**config.mk**
```make
export PLATFORM = asap7
export DESIGN_NAME = waffle_result_capture
export DESIGN_NICKNAME = d
export VERILOG_FILES = /design/src/rtl/waffle_result_capture.sv
export SDC_FILE = /design/constraint.sdc
export NUM_CORES = 1
export LEC_CHECK = 0
export CORE_ASPECT_RATIO = 0.6
export CORE_MARGIN = 1
export CORE_UTILIZATION = 38
export CORNER = TC
export CTS_BUF_LIST = BUFx4_ASAP7_75t_R
export DETAILED_ROUTE_END_ITERATION = 8
export DONT_BUFFER_PORTS = 1
export GPL_TIMING_DRIVEN = 0
export SLEW_MARGIN = 20
export SYNTH_ARGS = -nofsm -noshare
export SYNTH_HDL_FRONTEND = slang
export SYNTH_SLANG_ARGS = --single-unit
```
**constraint.sdc**
```tcl
# times in ps, capacitances in fF
create_clock -name clk -period 395 [get_ports clk]
set_clock_uncertainty 10 [all_clocks]
set_input_delay 79 -clock clk [delete_from_list [all_inputs] [get_ports clk]]
set_output_delay 79 -clock clk [all_outputs]
set_load 5 [all_outputs]
```
**src/rtl/waffle_result_capture.sv**
```systemverilog
// waffle_result_capture
// Sits after the waffle engine. It waits a fixed drain interval after the
// engine reports its last inputs, then captures the final maximum-subarray
// value and the elapsed cycle count. Both are offered on a valid/ready port,
// and done is held until the next run starts.
// Optional feature macro: WAFFLE_MONO_CHECK_EN adds a sticky error flag
// (mono_err) that is raised when the running maximum ever decreases.
module waffle_result_capture #(
    parameter int DATA_W       = 32,
    parameter int DRAIN_CYCLES = 4,
    parameter int CYC_W        = 32
) (
    input  logic              clk,
    input  logic              rst,
    input  logic              start,
    input  logic              last_inputs,
    input  logic [DATA_W-1:0] waffle_val,
    output logic              res_valid,
    input  logic              res_ready,
    output logic [DATA_W-1:0] res_data,
    output logic [CYC_W-1:0]  res_cycles,
    output logic              busy,
    output logic              done,
    output logic              mono_err
);

    typedef enum logic [2:0] {
        S_IDLE,
        S_RUN,
        S_DRAIN,
        S_PRESENT,
        S_DONE
    } state_t;

    state_t           state;
    state_t           state_nxt;
    logic [CYC_W-1:0] cyc_cnt;
    logic [CYC_W-1:0] cyc_inc;
    logic [7:0]       drain_cnt;
    logic             start_ok;
    logic             capture;

    // start only counts in IDLE and DONE; everywhere else it is ignored
    assign start_ok = start && ((state == S_IDLE) || (state == S_DONE));
    // the last DRAIN cycle is the one where the drain counter has reached zero
    assign capture  = (state == S_DRAIN) && (drain_cnt == 8'd0);
    // the cycle counter sticks at all-ones instead of wrapping
    assign cyc_inc  = (&cyc_cnt) ? cyc_cnt : cyc_cnt + CYC_W'(1);

    // state register
    always_ff @(posedge clk) begin
        if (rst) begin
            state <= S_IDLE;
        end else begin
            state <= state_nxt;
        end
    end

    // next-state decode
    always_comb begin
        state_nxt = state;
        case (state)
            S_IDLE:    if (start)               state_nxt = S_RUN;
            S_RUN:     if (last_inputs)         state_nxt = S_DRAIN;
            S_DRAIN:   if (drain_cnt == 8'd0)   state_nxt = S_PRESENT;
            S_PRESENT: if (res_ready)           state_nxt = S_DONE;
            S_DONE:    if (start)               state_nxt = S_RUN;
            default:                            state_nxt = S_IDLE;
        endcase
    end

    // counters, result capture and registered status outputs
    always_ff @(posedge clk) begin
        if (rst) begin
            cyc_cnt    <= '0;
            drain_cnt  <= '0;
            res_data   <= '0;
            res_cycles <= '0;
            res_valid  <= 1'b0;
            busy       <= 1'b0;
            done       <= 1'b0;
        end else begin
            if (start_ok) begin
                cyc_cnt <= '0;
            end else if ((state == S_RUN) || (state == S_DRAIN)) begin
                cyc_cnt <= cyc_inc;
            end

            if ((state == S_RUN) && last_inputs) begin
                drain_cnt <= 8'(DRAIN_CYCLES - 1);
            end else if ((state == S_DRAIN) && (drain_cnt != 8'd0)) begin
                drain_cnt <= drain_cnt - 8'd1;
            end

            if (capture) begin
                res_data   <= waffle_val;
                res_cycles <= cyc_inc;
            end

            res_valid <= (state_nxt == S_PRESENT);
            busy      <= (state_nxt == S_RUN) || (state_nxt == S_DRAIN);
            done      <= (state_nxt == S_DONE);
        end
    end

`ifdef WAFFLE_MONO_CHECK_EN
    logic [DATA_W-1:0] prev_val;
    logic              first_run;

    // track the previous running max and flag any decrease while the engine is active
    always_ff @(posedge clk) begin
        if (rst) begin
            prev_val  <= '0;
            first_run <= 1'b0;
            mono_err  <= 1'b0;
        end else begin
            prev_val <= waffle_val;
            if (start_ok) begin
                first_run <= 1'b1;
                mono_err  <= 1'b0;
            end else begin
                first_run <= 1'b0;
                if ((((state == S_RUN) && !first_run) || (state == S_DRAIN)) &&
                    ($signed(waffle_val) < $signed(prev_val))) begin
                    mono_err <= 1'b1;
                end
            end
        end
    end
`else
    assign mono_err = 1'b0;
`endif

endmodule

```
== Word-level counts from Yosys, hierarchy flattened ==
Index checks and enable logic that the tools add are counted.

* Logic and storage cells: 42
* Input port bits: 37
* Bits in registers: 110
* Output and inout port bits: 68

* Reductions and logical operators: 15
* Add/subtract/negate cells: 2
* Equality and inequality tests: 8
* Multiplexer cells: 8

{| class="wikitable"
|+ Operator list
! operator !! number
|-
| $add 32x1->32 const B || 1
|-
| $mux 32 || 1
|-
| $reduce_and 32->1 || 1
|-
| $eq 3x2->1 const B || 4
|-
| $mux 3 || 4
|-
| $pmux 3 s4 || 1
|-
| $logic_not 8->1 || 1
|-
| $reduce_bool 8->1 || 1
|-
| $sub 8x1->8 const B || 1
|-
| $eq 3x1->1 const B || 2
|-
| $eq 3x3->1 const B || 2
|-
| $reduce_or 2->1 || 3
|-
| $logic_and 1x1->1 || 4
|-
| $mux 2 || 2
|-
| $logic_not 3->1 || 1
|-
| $logic_or 1x1->1 || 3
|-
| $reduce_bool 2->1 || 1
|}

== Depth between registers and ports, before layout ==
Gate-level depths: netlist (run 1).

* Depth in word-level cells: 5
* Gate-level depth with buffers: 8
* Mapped depth without buffers: 6

== Worst setup path before layout (run 1) ==
Ideal clock, no wire load.

* Path kind: reg2reg
* From: reg cyc_cnt[0]
* To: reg res_cycles[29]
* Stages on the path, launching flop included: 9
* Library setup time: 21.0 ps
* Path buffers: 2
* Period minus slack after synthesis: 361.6 ps
* Arrival time: 330.6 ps
* Required time: 364.0 ps
* Path slack: 33.4 ps
* Cell sequence: DFFHQNx1 BUFx6f OR4x1 BUFx6f OR4x1 OR4x1 OR4x1 XNOR2x1 AOI221x1

* Word-level cells in the longest chain between the ends: 2
* Elaborated cells on any way between the ends: 3
* Classes of those cells: 1 x add/sub; 1 x mux; 1 x reduce/logical

{| class="wikitable"
|+ Ends and longest elaborated chain
! item !! line !! text
|-
| start, declared || 37 || <nowiki>logic [CYC_W-1:0] cyc_cnt;</nowiki>
|-
| start signal, assigned || 86 || <nowiki>cyc_cnt <= cyc_inc;</nowiki>
|-
| $add 32x1->32 or $reduce_and 32->1 (tied branches) || 48 || <nowiki>assign cyc_inc = (&cyc_cnt) ? cyc_cnt : cyc_cnt + CYC_W'(1);</nowiki>
|-
| $mux 32 (*) || 48 ||
|-
| end signal, assigned || 97 || <nowiki>res_cycles <= cyc_inc;</nowiki>
|-
| end, declared || 21 || <nowiki>output logic [CYC_W-1:0] res_cycles,</nowiki>
|}

Every way passes the cells marked *; elsewhere a longest branch is shown, timed or not.
A chain may end at the register's enable or synchronous reset.

== Final worst setup path (run 1) ==
* From: reg cyc_cnt[1]
* To: reg cyc_cnt[29]

* Word-level cells in the longest chain between the ends: 2
* Elaborated cells on any way between the ends: 3
* Classes of those cells: 1 x add/sub; 1 x mux; 1 x reduce/logical

{| class="wikitable"
|+ Ends and longest elaborated chain
! item !! line
|-
| $add 32x1->32 or $reduce_and 32->1 (tied branches) || 48
|-
| $mux 32 (*) || 48
|}

Marks and branches as above.

==> flow_summary.toml, run 1 <==
[worst_setup_path]
critPathRequiredTime_ps = 438
start_kind = "flop"
cp-end-kind = "flop"
worstPathArrival_ps = 430
r2r-start = "cyc_cnt[1]"
r2r_end = "cyc_cnt[29]"
reg2reg_depth = 7
timing.reg2reg.setup_slack_ps = 7
crit_path_max_fanout = 10
path_class = "reg2reg"

[timing]
fmax_mhz = 2581
fin_hold_ws_ps = 11.22
relSlewSlack = 0.7296
hold_viol = 0
slew_violations = 0
tightestPinTransition_ps = 86.53
min_period_over_period = 0.9810
post-route-min-period_ps = 387.5
setup_viol = 0

[floorplanning]
rows = 39
dieArea_sq_um = 256.4
die_h_um = 12.81
chipWidth_um = 20.02
core_sq_um = 189.4
start_util = 0.3909
io_pins = 105

[power]
p_int_w = 0.0004636
leakagePower_nw = 70.55
pwr-share-clk = 0.239
max-vdd-ir-drop_mv = 2.346
p_total_w = 0.0006826
powerDensity_nw_per_um2 = 8742
swShare = 0.3207
seq_power_share = 0.550
combPwrFrac = 0.211
switchingPower_w = 0.0002189

[logic_synthesis]
synth_most_common_cell = "DFFHQNx1"
avgSynthCellArea_sq_um = 0.1389
synthTopCellsByCount = "DFFHQNx1 (109), INVx1 (82), OA211x2 (54)"
netlist_area_sq_um = 74.01
synthCells = 533
synth_top_cell_by_area = "DFFHQNx1"
synth_cell_type_count = 29
synthTopCellsByArea = "DFFHQNx1 (43%), OA211x2 (8.5%), AOI221x1 (8.0%)"
async_flop_share = 0
synth_ff_type = "DFFHQNx1"
ys_warn_count = 1
synth-seq-cells = 109
synth_nets = 570
synth_top_area_frac = 0.4295
yosysSeqAreaShare = 0.4295

[hold_path]
hp-start = "waffle_val[13]"
hp-class = "in2reg"
whs_endpoint = "res_data[13]"
whs_path_depth = 1

[clock_network]
root_buffer = "BUFx4"
cts_sinks = 109
cts-htree-levels = 3
cts_max_path_buffers = 2
cts_inserted_buffers = 9
hold_buffers = 0
tritoncts = "done"
clk_latency_ps = 69
clkTransAtPathRegs_ps = 33

[job]
drv_cap = 0

[cells_and_area]
syn2layout_area_growth_pct = 5.497
drive_gt1_frac = 0.3207
multi_input_area_sq_um = 35.62
seqCellArea_sq_um = 31.78
nets = 584
nFillCells = 877
insertedDiodeCount = 0

[drt]
drt_iter0_drc = 151
ant_nets = 0
vias = 4960
vias_per_cell = 7.873
wl_mm = 1.569
dr.pass1.iters = 4
drc_errors = 0
avgRoutedWirePerCell_um = 2.490

[placed_design]
dp_hpwl_mm = 1.201
globalplace.congestion = 0.5688
port_buffers = 0

[global_route]
gr-total-overflow = 0
grt_pass1_wl_mm = 2.421
grt_pass1_vias = 4482
grt_max_degree = 18
grtUsageTotal = 0.07405

[run_status]
outcome = "finished clean"
-- flip-flops by register name, indices dropped and copies added, names as in the netlist --
signal,cells
busy,1
cyc_cnt,32
res_data,32
res_valid,1
state,3
drain_cnt,8
res_cycles,32
-- per-layer routing --
metal	vias up	part of all wire	wire, um	global-route usage
M3	302	0.40	622	0.1187
M2	2712	0.46	728	0.1977
M1	1873	-	-	-
M7	-	0	0	0
M4	73	0.096	151	0.02772
M5	0	0.042	66	0.02147
M6	0	0	0	0
-- cells by family (layout without fill, tap and decap cells) --
family | after synthesis | after routing | share of synthesized area
AO/OA/AOI/OAI | 168 | 168 | 0.2862
buffers and inverters | 121 | 140 | 0.08885
flip-flops | 109 | 109 | 0.4295
AND/OR/NAND/NOR | 104 | 104 | 0.1296
XOR/XNOR | 30 | 30 | 0.06521
other | 1 | 1 | 0.0005910
-- power by group through the flow --
stage	Combinational (W)	Sequential, W	Clock, W
2_1_floorplan	0.000128	0.000388	0
3_3_place_gp	0.000143	0.000390	0
3_5_place_dp	0.000145	0.000390	0
4_1_cts	0.000145	0.000375	0.000166
5_1_grt	0.000151	0.000376	0.000174
6_report	0.000144	0.000375	0.000163
-- layout make-up --
| cell class | count | area share |
|---|---|---|
| buffer | 39 | 0.03847 |
| clock buffer | 10 | 0.01307 |
| clock inverter | 6 | 0.006162 |
| inverter | 82 | 0.04594 |
| multi-input combinational | 302 | 0.4562 |
| sequential | 109 | 0.4071 |
| tap | 78 | 0.02913 |
| tie | 1 | 0.0005602 |
| timing repair buffer | 3 | 0.003361 |
-- worst max-delay path by stage --
stage,start,to,cells after the start
final,cyc_cnt[1],cyc_cnt[29],7
after floorplan,cyc_cnt[0],res_cycles[29],8
after global placement,cyc_cnt[1],res_cycles[29],7
after global routing,cyc_cnt[0],res_cycles[29],8
after CTS,cyc_cnt[0],cyc_cnt[29],8
after detailed placement,cyc_cnt[1],res_cycles[29],7
-- timing repair --
item | 4_1_cts | 5_1_grt
setup buffers | 0 | 3
setup endpoints to repair | 0 | 17
resized for setup | 0 | 2
-- layout by cell type, fill, tap and decap left out, types with 2 or more instances in the layout --
| master | n |
|---|---|
| AND2x2 | 9 |
| AND3x1 | 12 |
| AND4x1 | 5 |
| AND5x1 | 2 |
| AO21x1 | 37 |
| AO221x1 | 2 |
| AOI211x1 | 4 |
| AOI21x1 | 6 |
| AOI221x1 | 29 |
| BUFx2 | 36 |
| BUFx3 | 4 |
| BUFx4 | 10 |
| BUFx6f | 2 |
| DFFHQNx1 | 109 |
| INVx1 | 82 |
| INVx2 | 2 |
| INVx5 | 2 |
| NAND2x1 | 19 |
| NOR2x1 | 9 |
| OA211x2 | 54 |
| OA21x2 | 13 |
| OAI21x1 | 22 |
| OR2x2 | 13 |
| OR3x1 | 21 |
| OR4x1 | 8 |
| OR5x1 | 3 |
| XNOR2x2 | 24 |
| XOR2x2 | 5 |
-- critical path, cell delays in order (launching register included) --
cell,delay [ps]
DFFHQNx1,73
OR4x1,51
BUFx6f,27
OR4x1,52
OR4x2,60
OR4x1,49
XNOR2x1,31
AOI221x1,18
-- stage by stage --
step	area [sq um]	TNS, ps	setup WS, ps	utilization	cells
floorplan	74.01	0	33.37	-	533
finish	78.08	0	7.494	0.4123	630
global placement	76.28	0	11.65	0.4029	611
CTS	77.78	0	4.719	0.4108	627
global route	78.08	-0.6811	-0.6811	0.4123	630
detailed placement	76.28	0	9.778	0.4029	611
Note: power is estimated with default switching activity, not from simulation.
==> run 2, diff against run 1 <==
--- a/config.mk
+++ b/config.mk
@@ -5,14 +5,16 @@
 export SDC_FILE = /design/constraint.sdc
 export NUM_CORES = 1
 export LEC_CHECK = 0
+export CELL_PAD_IN_SITES_DETAIL_PLACEMENT = 1
+export CELL_PAD_IN_SITES_GLOBAL_PLACEMENT = 1
 export CORE_ASPECT_RATIO = 0.6
-export CORE_MARGIN = 1
 export CORE_UTILIZATION = 38
 export CORNER = TC
 export CTS_BUF_LIST = BUFx4_ASAP7_75t_R
 export DETAILED_ROUTE_END_ITERATION = 8
 export DONT_BUFFER_PORTS = 1
 export GPL_TIMING_DRIVEN = 0
+export PLACE_DENSITY_LB_ADDON = 0.1
 export SLEW_MARGIN = 20
 export SYNTH_ARGS = -nofsm -noshare
 export SYNTH_HDL_FRONTEND = slang
==> run 2 against run 1 <==
  * Cell area grew 2.3%
  * Flip-flop and latch count is the same
  * Critical path depth grew 1
==> flow_summary.toml, run 2 (synthesized netlist as in run 1, its figures left out) <==
[timing]
setup_viol = 0
fin_hold_ws_ps = 7.061
grt_setup_unrepaired = "false"
post-route-min-period_ps = 386.6
slew_violations = 0
hold_viol = 0
setup_ws_ps = 8.386
min_period_over_period = 0.9788
fmax_mhz = 2587
tns_ps = 0
relSlewSlack = 0.7300
tightestPinTransition_ps = 86.38

[drt]
ant_nets = 0
vias_per_cell = 7.850
wl_mm = 1.709
avgRoutedWirePerCell_um = 2.670
vias = 5024
drc_errors = 0
dr.pass1.iters = 4
drt_iter0_drc = 91

[worst_setup_path]
start_kind = "flop"
cp-end-kind = "flop"
critical-path-slowest-cell = "DFFHQNx1"
cpMostUsedCell = "OR4x1"
crit_path_max_fanout = 10
path_class = "reg2reg"
slowest_delay_ps = 59
crit_chain = "BUFx6f -> OR4x1 -> BUFx6f -> OR4x1 -> OR4x2 -> OR4x1 -> XNOR2x1 -> AOI221x1"
critPathRequiredTime_ps = 440
worstPathArrival_ps = 431

[floorplanning]
start_util = 0.3909
dieArea_sq_um = 256.4
chipWidth_um = 20.02
io_pins = 105
die_h_um = 12.81
rows = 39
core_sq_um = 189.4

[hold_path]
hp-class = "in2reg"

[cells_and_area]
nets = 594
final_cell_mix = "DFFHQNx1 (109), INVx1 (82), OA211x2 (54), AO21x1 (37), BUFx2 (36)"
drive_gt1_frac = 0.3327
layout_commonest_cell = "DFFHQNx1"
insertedDiodeCount = 0
largest_registers = "cyc_cnt: 32 flops, res_cycles: 32 flops, res_data: 32 flops"
syn2layout_area_growth_pct = 7.880
nFillCells = 1134
fin_util = 0.4217

[clock_network]
tritoncts = "done"
hold_buffers = 0
clk_latency_ps = 71
cts-htree-levels = 3
root_buffer = "BUFx4"
clkTransAtPathRegs_ps = 36
cts_sinks = 109
cts_max_path_buffers = 2
cts_inserted_buffers = 9

[power]
switchingPower_w = 0.0002379
powerDensity_nw_per_um2 = 8822
p_int_w = 0.0004664
swShare = 0.3377
max-vdd-ir-drop_mv = 2.598
pwr-share-clk = 0.261
seq_power_share = 0.532
leakagePower_nw = 73.03
combPwrFrac = 0.207

[placed_design]
port_buffers = 0
dp_hpwl_mm = 1.285
globalplace.congestion = 0.5293
dp_slack_ps = 6.122

[global_route]
grt_pass1_vias = 4564
grtUsageTotal = 0.08034
grt_max_degree = 21
gr-total-overflow = 0
grt_pass1_wl_mm = 2.572

[run_status]
outcome = "finished clean"

[job]
drv_cap = 0
## run 2: power groups by stage
| stage | logic, W | registers [W] | clock network (W) |
|---|---|---|---|
| after floorplan | 0.000128 | 0.000388 | 0 |
| after global placement | 0.000144 | 0.000390 | 0 |
| after detailed placement | 0.000146 | 0.000390 | 0 |
| after CTS | 0.000146 | 0.000375 | 0.000187 |
| after global routing | 0.000154 | 0.000376 | 0.000196 |
| final | 0.000146 | 0.000375 | 0.000184 |
## run 2: layout make-up
class | instances | area [sq um] | area share
tie cells | 1 | 0.04374 | 0.0005478
repair buffers | 13 | 1.137 | 0.01424
inverters | 82 | 3.587 | 0.04492
clock inverters | 7 | 1.443 | 0.01808
plain buffers | 39 | 3.033 | 0.03798
well taps | 78 | 2.274 | 0.02849
flip-flops and latches | 109 | 31.78 | 0.3981
multi-input cells | 302 | 35.62 | 0.4461
clock buffers | 9 | 0.9185 | 0.01150
## run 2: final timing paths
check / start / depth (start not counted) / slack, ps / end
worst min register to register: cyc_cnt[31] / 1 / 46 / cyc_cnt[31]
worst min-delay path: waffle_val[12] / 1 / 7 / res_data[12]
worst max-delay path: cyc_cnt[0] / 8 / 8 / cyc_cnt[29]
worst max register to register: cyc_cnt[0] / 8 / 8 / cyc_cnt[29]
## run 2: repair_timing
item	CTS	global route
cloned	0	0
resized for setup	0	3
pin swaps	0	1
setup buffers	2	11
endpoints found under the setup margin	7	14
## run 2: metal layers
layer | GRT usage | vias up | routed length [um]
M1 | - | 1893 | -
M2 | 0.2093 | 2809 | 818
M3 | 0.1338 | 247 | 696
M4 | 0.03134 | 75 | 132
M5 | 0.02131 | 0 | 63
M6 | 0 | 0 | 0
M7 | 0 | - | 0
## run 2: metrics by stage
stage           power, W  instances  cell area [sq um]
2_1_floorplan  0.0005159        533              74.01
3_3_place_gp   0.0005339        611              76.28
3_5_place_dp   0.0005360        611              76.28
4_1_cts        0.0007083        629              78.82
5_1_grt        0.0007256        640              79.84
6_report       0.0007044        640              79.84
## run 2: worst max-delay path, delay by kind of cell, from the launching register on
family                 cells  cell delay (ps)
AND/OR/NAND/NOR            4              200
flip-flops                 1               59
buffers and inverters      2               52
XOR/XNOR                   1               30
AO/OA/AOI/OAI              1               18
==> run 3, diff against run 2 <==
--- a/config.mk
+++ b/config.mk
@@ -5,14 +5,14 @@
 export SDC_FILE = /design/constraint.sdc
 export NUM_CORES = 1
 export LEC_CHECK = 0
+export BUFFER_PORTS_ARGS = -buffer_cell BUFx3_ASAP7_75t_R
 export CELL_PAD_IN_SITES_DETAIL_PLACEMENT = 1
 export CELL_PAD_IN_SITES_GLOBAL_PLACEMENT = 1
 export CORE_ASPECT_RATIO = 0.6
-export CORE_UTILIZATION = 38
+export CORE_UTILIZATION = 46
 export CORNER = TC
 export CTS_BUF_LIST = BUFx4_ASAP7_75t_R
 export DETAILED_ROUTE_END_ITERATION = 8
-export DONT_BUFFER_PORTS = 1
 export GPL_TIMING_DRIVEN = 0
 export PLACE_DENSITY_LB_ADDON = 0.1
 export SLEW_MARGIN = 20
==> run 3 against run 2 <==
  * Cell count is 14% higher
  * Sequential power hardly changed
  * Worst setup slack better by 2.9 ps
  * Critical path depth stayed put
  * Routed wire length is 2.8% lower
  * Largest power group unchanged
==> flow_summary.toml, run 3 (synthesized netlist as in run 1, its figures left out) <==
[cells_and_area]
drive_gt1_frac = 0.4290
insertedDiodeCount = 0
syn2layout_area_growth_pct = 17.51
final_cell_mix = "BUFx3 (110), DFFHQNx1 (109), INVx1 (82), OA211x2 (54), AO21x1 (37)"
layout_commonest_cell = "BUFx3"
largest_registers = "cyc_cnt: 32 flops, res_cycles: 32 flops, res_data: 32 flops"
nets = 690

[timing]
tns_ps = 0
hold_viol = 0
post-route-min-period_ps = 383.7
slew_violations = 0
setup_ws_ps = 11.34
fmax_mhz = 2606
min_period_over_period = 0.9713
relSlewSlack = 0.7241
grt_setup_unrepaired = "false"
setup_viol = 0
tightestPinTransition_ps = 88.29

[worst_setup_path]
reg2reg_depth = 8
cp-end-kind = "flop"
timing.reg2reg.setup_slack_ps = 11
critPathRequiredTime_ps = 438
path_class = "reg2reg"
worstPathArrival_ps = 426
crit_path_max_fanout = 10
r2r-start = "cyc_cnt[0]"
start_kind = "flop"
r2r_end = "res_cycles[29]"

[clock_network]
cts-htree-levels = 3
cts_sinks = 109
cts_max_path_buffers = 2
tritoncts = "done"
clkTransAtPathRegs_ps = 31
clk_latency_ps = 68
root_buffer = "BUFx4"
cts_inserted_buffers = 9

[hold_path]
hp-start = "waffle_val[20]"
whs_path_depth = 2
whs_endpoint = "res_data[20]"
hp-class = "in2reg"

[placed_design]
dp_slack_ps = 7.266
dp_hpwl_mm = 1.289
globalplace.congestion = 0.5675
port_buffers = 102

[drt]
ant_nets = 0
vias = 5413
avgRoutedWirePerCell_um = 2.286
vias_per_cell = 7.446
wl_mm = 1.662
drc_errors = 0
dr.pass1.iters = 4
drt_iter0_drc = 160

[global_route]
grtUsageTotal = 0.09433
grt_max_degree = 16
grt_pass1_wl_mm = 2.617
gr-total-overflow = 0
grt_pass1_vias = 5131

[floorplanning]
start_util = 0.4669
core_sq_um = 158.5
chipWidth_um = 18.38
die_h_um = 11.83
dieArea_sq_um = 217.3
rows = 36
io_pins = 105

[run_status]
outcome = "finished clean"

[power]
leakagePower_nw = 86.95
max-vdd-ir-drop_mv = 3.606
powerDensity_nw_per_um2 = 8106

[job]
drv_cap = 0
run 3: per-stage QoR:
stage                     area (sq um)  instances  total power, W  hold slack, ps    util
after detailed placement         85.03        707       0.0005656           46.86  0.5364
after global routing             86.97        727       0.0007255           22.74  0.5487
after floorplan                  74.01        533       0.0005159           43.35       -
after CTS                        86.42        721       0.0007083           26.08  0.5452
final                            86.97        727       0.0007050           28.03  0.5487
after global placement           85.03        707       0.0005631           46.55  0.5364
run 3: report_power, final:
group	switching (W)	internal, W
Sequential	0.0000140	0.000361
Combinational	0.000101	0.0000747
Clock	0.000102	0.0000527
run 3: worst max-delay path by stage:
stage	end	depth (start not counted)	from
2_1_floorplan	res_cycles[29]	8	cyc_cnt[0]
3_3_place_gp	res_cycles[16]	7	cyc_cnt[4]
3_5_place_dp	res_cycles[16]	7	cyc_cnt[8]
4_1_cts	res_cycles[29]	7	cyc_cnt[1]
5_1_grt	res_cycles[29]	8	cyc_cnt[0]
6_report	res_cycles[29]	8	cyc_cnt[0]
run 3: metal layers:
layer	GRT usage	wire length (um)	vias to the layer above
M6	0	0	0
M3	0.1691	704	260
M7	0	0	-
M2	0.2385	783	2996
M1	-	-	2082
M4	0.02844	114	73
M5	0.02699	60	2
run 3: repair_timing:
item / in CTS / in global routing
hold buffers: 0 / 0
gates resized for setup: 1 / 2
setup buffers: 1 / 6
hold endpoints to repair: 0 / 0
endpoints found under the setup margin: 1 / 14
run 3: cell type report:
| type | count | area [sq um] |
|---|---|---|
| Fill cell | 1085 | 71.54 |
| Multi-Input combinational cell | 302 | 35.63 |
| Sequential cell | 109 | 31.78 |
| Timing Repair Buffer | 109 | 9.535 |
| Inverter | 82 | 3.587 |
| Buffer | 39 | 3.003 |
| Tap cell | 72 | 2.100 |
| Clock buffer | 11 | 1.123 |
| Clock inverter | 2 | 0.1604 |
| Tie cell | 1 | 0.04374 |
run 3: worst max-delay path, cell delays in order, from the launching register on:
cell and delay, ps:
DFFHQNx1 57, BUFx6f 25, OR4x1 41, BUFx6f 27, OR4x1 51, OR4x2 60
OR4x1 50, XNOR2x1 29, AOI221x1 18
